File: src/rtl/dmem_arbiter_pkg.sv
// Shared definitions for the data-memory arbiter: lock state encoding and port indices.
package dmem_arbiter_pkg;

  localparam int unsigned NUM_PORTS = 2;

  localparam logic PORT_CORE = 1'b0;
  localparam logic PORT_DBG  = 1'b1;

  typedef enum logic [1:0] {
    LOCK_NONE = 2'd0,
    LOCK_P0   = 2'd1,
    LOCK_P1   = 2'd2
  } lock_state_t;

  // Lock state that gives exclusive ownership to the given port.
  function automatic lock_state_t lock_of(input logic port);
    return port ? LOCK_P1 : LOCK_P0;
  endfunction

endpackage

File: src/rtl/dmem_arb_grant.sv
// Combinational one-hot grant: lock owner only when locked, else the valid port
// or the preferred port on conflict.
module dmem_arb_grant
  import dmem_arbiter_pkg::*;
(
  input  logic                 enable,
  input  logic [NUM_PORTS-1:0] valid,
  input  lock_state_t          lock_state,
  input  logic                 prio,
  output logic [NUM_PORTS-1:0] grant
);

  always_comb begin
    grant = '0;
    if (enable) begin
      case (lock_state)
        LOCK_P0: grant[PORT_CORE] = valid[PORT_CORE];
        LOCK_P1: grant[PORT_DBG]  = valid[PORT_DBG];
        default: begin
          if (&valid) grant[prio] = 1'b1;
          else        grant = valid;
        end
      endcase
    end
  end

endmodule

File: src/rtl/dmem_arbiter.sv
// Two-port data-memory arbiter (core = port 0, debug/loader = port 1) with lock
// ownership and one-cycle response routing. Define DMEM_ARB_RR_EN for round-robin.
module dmem_arbiter
  import dmem_arbiter_pkg::*;
#(
  parameter int unsigned ADDR_W = 32,
  parameter int unsigned DATA_W = 32
) (
  input  logic              clk,
  input  logic              rst,
  input  logic              req0_valid,
  output logic              req0_ready,
  input  logic              req0_we,
  input  logic              req0_lock,
  input  logic [ADDR_W-1:0] req0_addr,
  input  logic [DATA_W-1:0] req0_wdata,
  output logic              rsp0_valid,
  output logic [DATA_W-1:0] rsp0_rdata,
  input  logic              req1_valid,
  output logic              req1_ready,
  input  logic              req1_we,
  input  logic              req1_lock,
  input  logic [ADDR_W-1:0] req1_addr,
  input  logic [DATA_W-1:0] req1_wdata,
  output logic              rsp1_valid,
  output logic [DATA_W-1:0] rsp1_rdata,
  output logic              mem_en,
  output logic              mem_we,
  output logic [ADDR_W-1:0] mem_addr,
  output logic [DATA_W-1:0] mem_wdata,
  input  logic [DATA_W-1:0] mem_rdata
);

  lock_state_t          lock_state;
  logic [NUM_PORTS-1:0] grant;
  logic                 prio;
  logic                 gnt_port;
  logic                 sel_lock;
  logic                 rsp_pend;
  logic                 rsp_port;
  logic                 rsp_we;

`ifdef DMEM_ARB_RR_EN
  logic last_port;

  // Last-granted pointer; resets to port 1 so port 0 wins the first conflict.
  always_ff @(posedge clk or negedge rst) begin
    if (!rst) begin
      last_port <= PORT_DBG;
    end else if (mem_en && lock_state == LOCK_NONE) begin
      last_port <= gnt_port;
    end
  end

  assign prio = ~last_port;
`else
  assign prio = PORT_CORE;
`endif

  // Grants are suppressed while reset is asserted.
  dmem_arb_grant u_grant (
    .enable     (rst),
    .valid      ({req1_valid, req0_valid}),
    .lock_state (lock_state),
    .prio       (prio),
    .grant      (grant)
  );

  assign req0_ready = grant[PORT_CORE];
  assign req1_ready = grant[PORT_DBG];
  assign gnt_port   = grant[PORT_DBG];

  // Memory request mux; all fields zero when nothing is granted.
  always_comb begin
    mem_en    = |grant;
    mem_we    = 1'b0;
    mem_addr  = '0;
    mem_wdata = '0;
    sel_lock  = 1'b0;
    if (grant[PORT_CORE]) begin
      mem_we    = req0_we;
      mem_addr  = req0_addr;
      mem_wdata = req0_wdata;
      sel_lock  = req0_lock;
    end else if (grant[PORT_DBG]) begin
      mem_we    = req1_we;
      mem_addr  = req1_addr;
      mem_wdata = req1_wdata;
      sel_lock  = req1_lock;
    end
  end

  // Lock FSM: only the owner can be granted while locked, so any grant in a
  // locked state is an owner access.
  always_ff @(posedge clk or negedge rst) begin
    if (!rst) begin
      lock_state <= LOCK_NONE;
    end else if (mem_en) begin
      case (lock_state)
        LOCK_NONE: if (sel_lock)  lock_state <= lock_of(gnt_port);
        default:   if (!sel_lock) lock_state <= LOCK_NONE;
      endcase
    end
  end

  // Response tag for the access issued this cycle.
  always_ff @(posedge clk or negedge rst) begin
    if (!rst) begin
      rsp_pend <= 1'b0;
      rsp_port <= PORT_CORE;
      rsp_we   <= 1'b0;
    end else begin
      rsp_pend <= mem_en;
      rsp_port <= gnt_port;
      rsp_we   <= mem_we;
    end
  end

  assign rsp0_valid = rsp_pend && (rsp_port == PORT_CORE);
  assign rsp1_valid = rsp_pend && (rsp_port == PORT_DBG);
  assign rsp0_rdata = (rsp0_valid && !rsp_we) ? mem_rdata : '0;
  assign rsp1_rdata = (rsp1_valid && !rsp_we) ? mem_rdata : '0;

endmodule

File: config.mk
export PLATFORM = ihp-sg13g2
export DESIGN_NAME = dmem_arbiter
export DESIGN_NICKNAME = d
export VERILOG_FILES = /design/src/rtl/dmem_arbiter_pkg.sv /design/src/rtl/dmem_arb_grant.sv /design/src/rtl/dmem_arbiter.sv
export SDC_FILE = /design/constraint.sdc
export NUM_CORES = 1
export LEC_CHECK = 0
export ABC_AREA = 1
export BUFFER_PORTS_ARGS = -buffer_cell sg13g2_buf_2
export CAP_MARGIN = 20
export CORE_MARGIN = 20
export CORE_UTILIZATION = 32
export DETAILED_ROUTE_END_ITERATION = 8
export PLACE_DENSITY = 0.83
export SYNTH_ARGS = -nofsm -noshare
export SYNTH_HDL_FRONTEND = slang
export SYNTH_SLANG_ARGS = --single-unit
File: constraint.sdc
create_clock -name clk -period 0.95 [get_ports clk]
set_input_delay 0.0475 -clock clk [delete_from_list [all_inputs] [get_ports clk]]
set_output_delay 0.0475 -clock clk [all_outputs]
set_load 0.005 [all_outputs]
==> results.py, run 1 <==
metrics = {
    "grt": {
        "busiest_layer": "Metal2",
        "grt_max_degree": 9,
        "track_usage_pct": 11.87,
        "grt_overflow": 0,
        "grt_antenna_before_repair": 0,
        "grt_pass1_vias": 3013,
        "metal2_usage_pct": 29.09,
        "use_metal4_pct": 0.07786,
        "gr-usage-metal3_pct": 19.45,
        "grt_pass1_wl_mm": 23.24,
    },
    "floorplan": {
        "num_rows": 24,
        "die_area_sq_um": 18430,
        "io_pins": 302,
        "taps": 0,
        "start_util_pct": 33.86,
        "die-height_um": 135.8,
        "die_w_um": 135.8,
        "core-area_sq_um": 8666,
    },
    "power": {
        "p_per_area_nw_per_um2": 391.6,
        "power_w": 0.002730,
        "power_switching_w": 0.001047,
        "seqPwrFrac_pct": 14.1,
        "ir_drop_uv": 5824,
        "leakage_nw": 192.8,
        "pwr-share-clk_pct": 6.5,
        "switching_share_pct": 38.34,
        "p_int_w": 0.001683,
        "power_frac_comb_pct": 79.3,
    },
    "sta": {
        "hold_viol": 0,
        "drv_slew": 0,
        "max_freq_mhz": 906.8,
        "rsz0062_at_grt": "yes",
        "drv_fanout": 0,
        "slew_headroom_pct": 92.23,
        "tightest_slew_ps": 194.8,
        "setup_viol": 75,
        "finalCritPeriodShare_pct": 116.1,
        "setup_slack_ps": -152.7,
        "fin_crit_ps": 1103,
        "fin_skew_ps": 1.348,
    },
    "synthesis": {
        "ys_seq_elements": 5,
        "synth_area_leader_cell": "o21ai_1",
        "synth_top_cell_area_share_pct": 20.10,
        "syn_area_per_cell_sq_um": 8.431,
        "ys_seq_area_share_pct": 8.349,
        "synth_warnings": 1,
        "synth-main-ff-cell": "dfrbpq_1",
        "syn-num-nets": 516,
        "synth.most_common_cell": "inv_1",
        "synth_area_leaders": "o21ai_1, inv_1, nand2_1",
        "synthCells": 348,
        "synth_commonest_cells": "inv_1, nand2_1, nor2_1",
        "synth.distinct_cells": 17,
        "synth_area_sq_um": 2934,
    },
    "clock_tree": {
        "cts_root_buf": "buf_4",
        "clock_sinks": 5,
        "cts_made_buffers": 3,
        "clk_path_buf_depth": 2,
        "cts.htree.levels": 1,
        "cts_tree": "done",
        "clk_latency_ps": 160,
        "cts_hold_buf": 0,
        "cts.clk_slew.worst_paths_ps": 30,
    },
    "detailed_routing": {
        "drt-pass1-iter-count": 5,
        "vias": 3339,
        "route.detailed.drc": 0,
        "vias_per_cell": 4.791,
        "first_iter_violations": 249,
        "avgRoutedWirePerCell_um": 26.51,
        "antenna_left": 0,
        "finalWirelength_mm": 18.47,
    },
    "place": {
        "place_area_sq_um": 5737,
        "placed_cells": 670,
        "pre_cts_ws_ps": -17.46,
        "gp_congestion": 0.6708,
        "hpwl_mm": 14.83,
        "portBuffers": 301,
    },
    "critical_path": {
        "rrSetupSlack_ps": -70,
        "r2r_start": "lock_state[0]",
        "critPathLaunchType": "register",
        "endpoint_kind": "primary output",
        "crit_required_ps": 900,
        "crit_type": "register to primary output",
        "worstPathMaxFanout": 8,
        "worstRegToRegCells": 11,
        "crit_arrival_ps": 1060,
        "rr_endpoint": "lock_state[0]",
    },
    "final_layout": {
        "layout-drive-gt1-share_pct": 63.41,
        "final_nets": 866,
        "diodes": 0,
        "finalNonFillerCells": 697,
        "finalInstanceArea_sq_um": 6971,
        "area.growth.synth_to_final_pct": 137.6,
    },
    "run_status": {
        "violations": "setup timing",
        "status": "complete, but fails checks",
    },
    "job": {
        "maxCapViolations": 0,
    },
    "hold_path": {
        "hold_class": "primary input to async pin",
    },
}
==> critical path: stages, from the launching register on <==
cell	delay, ps
dfrbpq_2	190
inv_4	30
nor2_1	30
nor2_2	60
nand2_2	130
buf_8	140
buf_16	80
o21ai_1	110
buf_2	110
==> cell type report <==
cell class,count,area (sq um)
repair buffers,366,4053
multi-input cells,220,2056
fillers,365,1695
inverters,102,564.3
flip-flops and latches,5,248.6
clock buffers,3,43.55
clock inverters,1,5.443
==> cells in the final DEF, fill, tap and decap left out, drive strengths merged <==
| cell type | n |
|---|---|
| nor2 | 67 |
| o21ai | 65 |
| nand4 | 1 |
| nand2b | 1 |
| buf | 369 |
| nand3 | 4 |
| dfrbpq | 5 |
| nor2b | 2 |
| inv | 103 |
| nand2 | 80 |
==> worst max path at each step <==
| stage | from | to | slack [ps] | depth (start not counted) |
|---|---|---|---|---|
| 2_1_floorplan | lock_state[0] | lock_state[1] | 160 | 9 |
| 3_5_place_dp | lock_state[0] | mem_addr[23] | -20 | 9 |
| 4_1_cts | lock_state[0] | mem_wdata[11] | -150 | 9 |
| 6_report | lock_state[0] | mem_wdata[2] | -150 | 8 |
| 3_3_place_gp | lock_state[0] | mem_addr[6] | 10 | 9 |
| 5_1_grt | lock_state[0] | mem_wdata[2] | -240 | 8 |
==> state kept, by name, indices dropped and copies added, names as in the netlist <==
register    cells
lock_state      2
rsp_pend        1
rsp_port        1
rsp_we          1
==> routing by layer <==
metal / share of wire [%] / vias up / wire (um)
Metal1: - / 1704 / -
Metal2: 51 / 1492 / 9372
Metal3: 45 / 141 / 8327
Metal4: 4.2 / 2 / 772
Metal5: 0.011 / - / 2
==> power by group through the flow <==
stage	logic (W)	registers [W]	clock network, W
after floorplan	0.000679	0.000377	0
after global placement	0.00145	0.000375	0
after detailed placement	0.00149	0.000377	0
after CTS	0.00177	0.000377	0.000181
after global routing	0.00229	0.000390	0.000193
final	0.00217	0.000386	0.000178
==> timing repair <==
action	CTS	global route
gates resized for setup	84	73
setup endpoints to repair	117	121
setup buffers	12	13
pin swaps	2	11
==> metrics by stage <==
step	util, %	setup TNS, ps	hold slack [ps]
global placement	66.21	0	267.7
finish	80.44	-7692	103.6
detailed placement	66.21	-50.11	267.2
global route	80.44	-14820	104.4
floorplan	-	0	144.5
CTS	73.22	-8785	103.3
==> cell families (layout without fill, tap and decap cells) <==
| family | count (synthesis) | after routing | share of synthesized area, % |
|---|---|---|---|
| and+or+nand+nor | 155 | 155 | 40.07 |
| buffers and inverters | 123 | 472 | 31.48 |
| AOI/OAI and AO/OA | 65 | 65 | 20.10 |
| DFF | 5 | 5 | 8.349 |
(Power assumes the default switching activity.)
==> inputs of run 2 (changes only) <==
--- a/config.mk
+++ b/config.mk
@@ -11,6 +11,7 @@
 export CORE_MARGIN = 20
 export CORE_UTILIZATION = 32
 export DETAILED_ROUTE_END_ITERATION = 8
+export GPL_TIMING_DRIVEN = 0
 export PLACE_DENSITY = 0.83
 export SYNTH_ARGS = -nofsm -noshare
 export SYNTH_HDL_FRONTEND = slang
==> run 2 against run 1 <==
  * The run still ends with setup timing unresolved
  * Combinational power up 2%
  * Worst setup slack worse by 62 ps
  * Sequential power about the same
  * Largest cell class unchanged
  * Largest power group unchanged
==> results.py, run 2 (synthesis results as in run 1) <==
metrics = {
    "place": {
        "pre_cts_ws_ps": -434.6,
        "gp_congestion": 0.6696,
        "placed_cells": 669,
        "hpwl_mm": 15.14,
        "portBuffers": 301,
    },
    "critical_path": {
        "path_cells": "inv_2, nand2_2, nand2_2, nor2b_2, buf_8, buf_16, buf_16, buf_16, buf_16, nand2_2, o21ai_1, buf_2",
        "critPathLaunchType": "register",
        "crit_type": "register to primary output",
        "worstPathMaxFanout": 8,
        "crit_required_ps": 900,
        "max_stage_delay_ps": 190,
        "cp_top_family": "buffers and inverters",
        "slowest_stage": "dfrbpq_2",
        "crit_arrival_ps": 1120,
        "endpoint_kind": "primary output",
        "cp.buffers_inverters": 7,
        "crit_top_cell": "buf_16",
    },
    "clock_tree": {
        "cts_made_buffers": 3,
        "clock_sinks": 5,
        "cts_tree": "done",
        "clk_latency_ps": 160,
        "cts.clk_slew.worst_paths_ps": 30,
        "clk_path_buf_depth": 2,
        "cts.htree.levels": 1,
        "cts_root_buf": "buf_4",
    },
    "sta": {
        "tightest_slew_ps": 178.6,
        "setup_viol": 105,
        "setup_slack_ps": -215.0,
        "hold_viol": 0,
        "fin_skew_ps": 2.136,
        "rsz0062_at_grt": "yes",
        "fin_crit_ps": 1165,
        "finalSetupTns_ps": -11350,
        "slew_headroom_pct": 92.88,
        "drv_fanout": 0,
        "finalCritPeriodShare_pct": 122.6,
        "max_freq_mhz": 858.4,
        "drv_slew": 0,
    },
    "grt": {
        "grt_pass1_wl_mm": 22.77,
        "grt_max_degree": 9,
        "grt_pass1_vias": 2974,
        "grt_antenna_before_repair": 0,
        "track_usage_pct": 11.69,
        "grt_overflow": 0,
    },
    "final_layout": {
        "top_register": "lock_state",
        "fillCellCount": 379,
        "final_nets": 868,
        "layout-drive-gt1-share_pct": 60.80,
        "layout_commonest_cell": "buf_2",
        "diodes": 0,
        "finalNonFillerCells": 699,
        "area.growth.synth_to_final_pct": 139.1,
        "most-common-layout-cells": "buf_2, inv_1, o21ai_1",
        "largest_register_ff_count": 2,
    },
    "detailed_routing": {
        "wl_metal3_mm": 8.354,
        "wl_metal2_mm": 8.977,
        "route.detailed.drc": 0,
        "first_iter_violations": 248,
        "avgRoutedWirePerCell_um": 25.89,
        "vias": 3360,
        "finalWirelength_mm": 18.10,
        "antenna_left": 0,
        "drt-pass1-iter-count": 4,
        "wl_metal4_um": 735,
        "vias_per_cell": 4.807,
        "maxUsedRoutingLayer": "Metal5",
    },
    "floorplan": {
        "die-height_um": 135.8,
        "core-area_sq_um": 8666,
        "taps": 0,
        "num_rows": 24,
        "start_util_pct": 33.86,
        "io_pins": 302,
        "die_area_sq_um": 18430,
        "die_w_um": 135.8,
    },
    "run_status": {
        "status": "complete, but fails checks",
        "violations": "setup timing",
    },
    "power": {
        "ir_drop_uv": 4910,
        "p_per_area_nw_per_um2": 394.5,
        "leakage_nw": 189.4,
    },
    "hold_path": {
        "hold_class": "primary input to register",
    },
    "job": {
        "maxCapViolations": 0,
    },
}
-- run 2: area by class of cell --
| type | instances | area [sq um] | area share (%) |
|---|---|---|---|
| buffer | 21 | 538.9 | 7.682 |
| sequential | 5 | 250.4 | 3.570 |
| multi-input combinational | 220 | 1965 | 28.01 |
| inverter | 102 | 558.8 | 7.967 |
| timing repair buffer | 347 | 3652 | 52.07 |
| clock inverter | 1 | 5.443 | 0.07760 |
| clock buffer | 3 | 43.55 | 0.6208 |
-- run 2: power by group --
| group | total [W] | switching (W) | internal [W] |
|---|---|---|---|
| clock network | 0.000173 | 0.0000553 | 0.000118 |
| logic | 0.00221 | 0.000936 | 0.00127 |
| registers | 0.000387 | 0.0000229 | 0.000364 |
-- run 2: through the flow --
stage	cell area (sq um)	hold slack, ps	total power (W)	util (%)
final	7014	85.50	0.002767	80.95
after global routing	7014	106.2	0.002922	80.95
after CTS	6597	99.39	0.002477	76.13
after detailed placement	5810	265.6	0.001918	67.04
after global placement	5665	267.7	0.001836	65.37
after floorplan	2934	144.5	0.001056	-
-- run 2: timing repair --
action | 4_1_cts | 5_1_grt
gates resized for setup | 92 | 56
pin swaps | 9 | 10
setup buffers | 13 | 14
hold buffers | 0 | 0
endpoints found under the setup margin | 116 | 119
-- run 2: metal layers --
layer | global-route usage, % | vias up
Metal1 | - | 1713
Metal4 | 0.07786 | 12
Metal3 | 19.45 | 151
Metal5 | 0 | -
Metal2 | 28.24 | 1484
-- run 2: final timing paths --
path	start	to	slack, ps	depth (start not counted)
min in group asynchronous	rst	rsp_pend	120	1
worst max-delay path	lock_state[0]	mem_wdata[1]	-220	12
max in group asynchronous	rst	rsp_port	800	1
worst min register to register	lock_state[0]	lock_state[0]	370	3
worst min-delay path	req0_we	rsp_we	90	3
worst max register to register	lock_state[0]	lock_state[0]	-70	11
-- run 2: tightest hold or removal path, stage by stage --
cell,delay (ps)
buf_2,60
nand2_2,30
o21ai_1,60
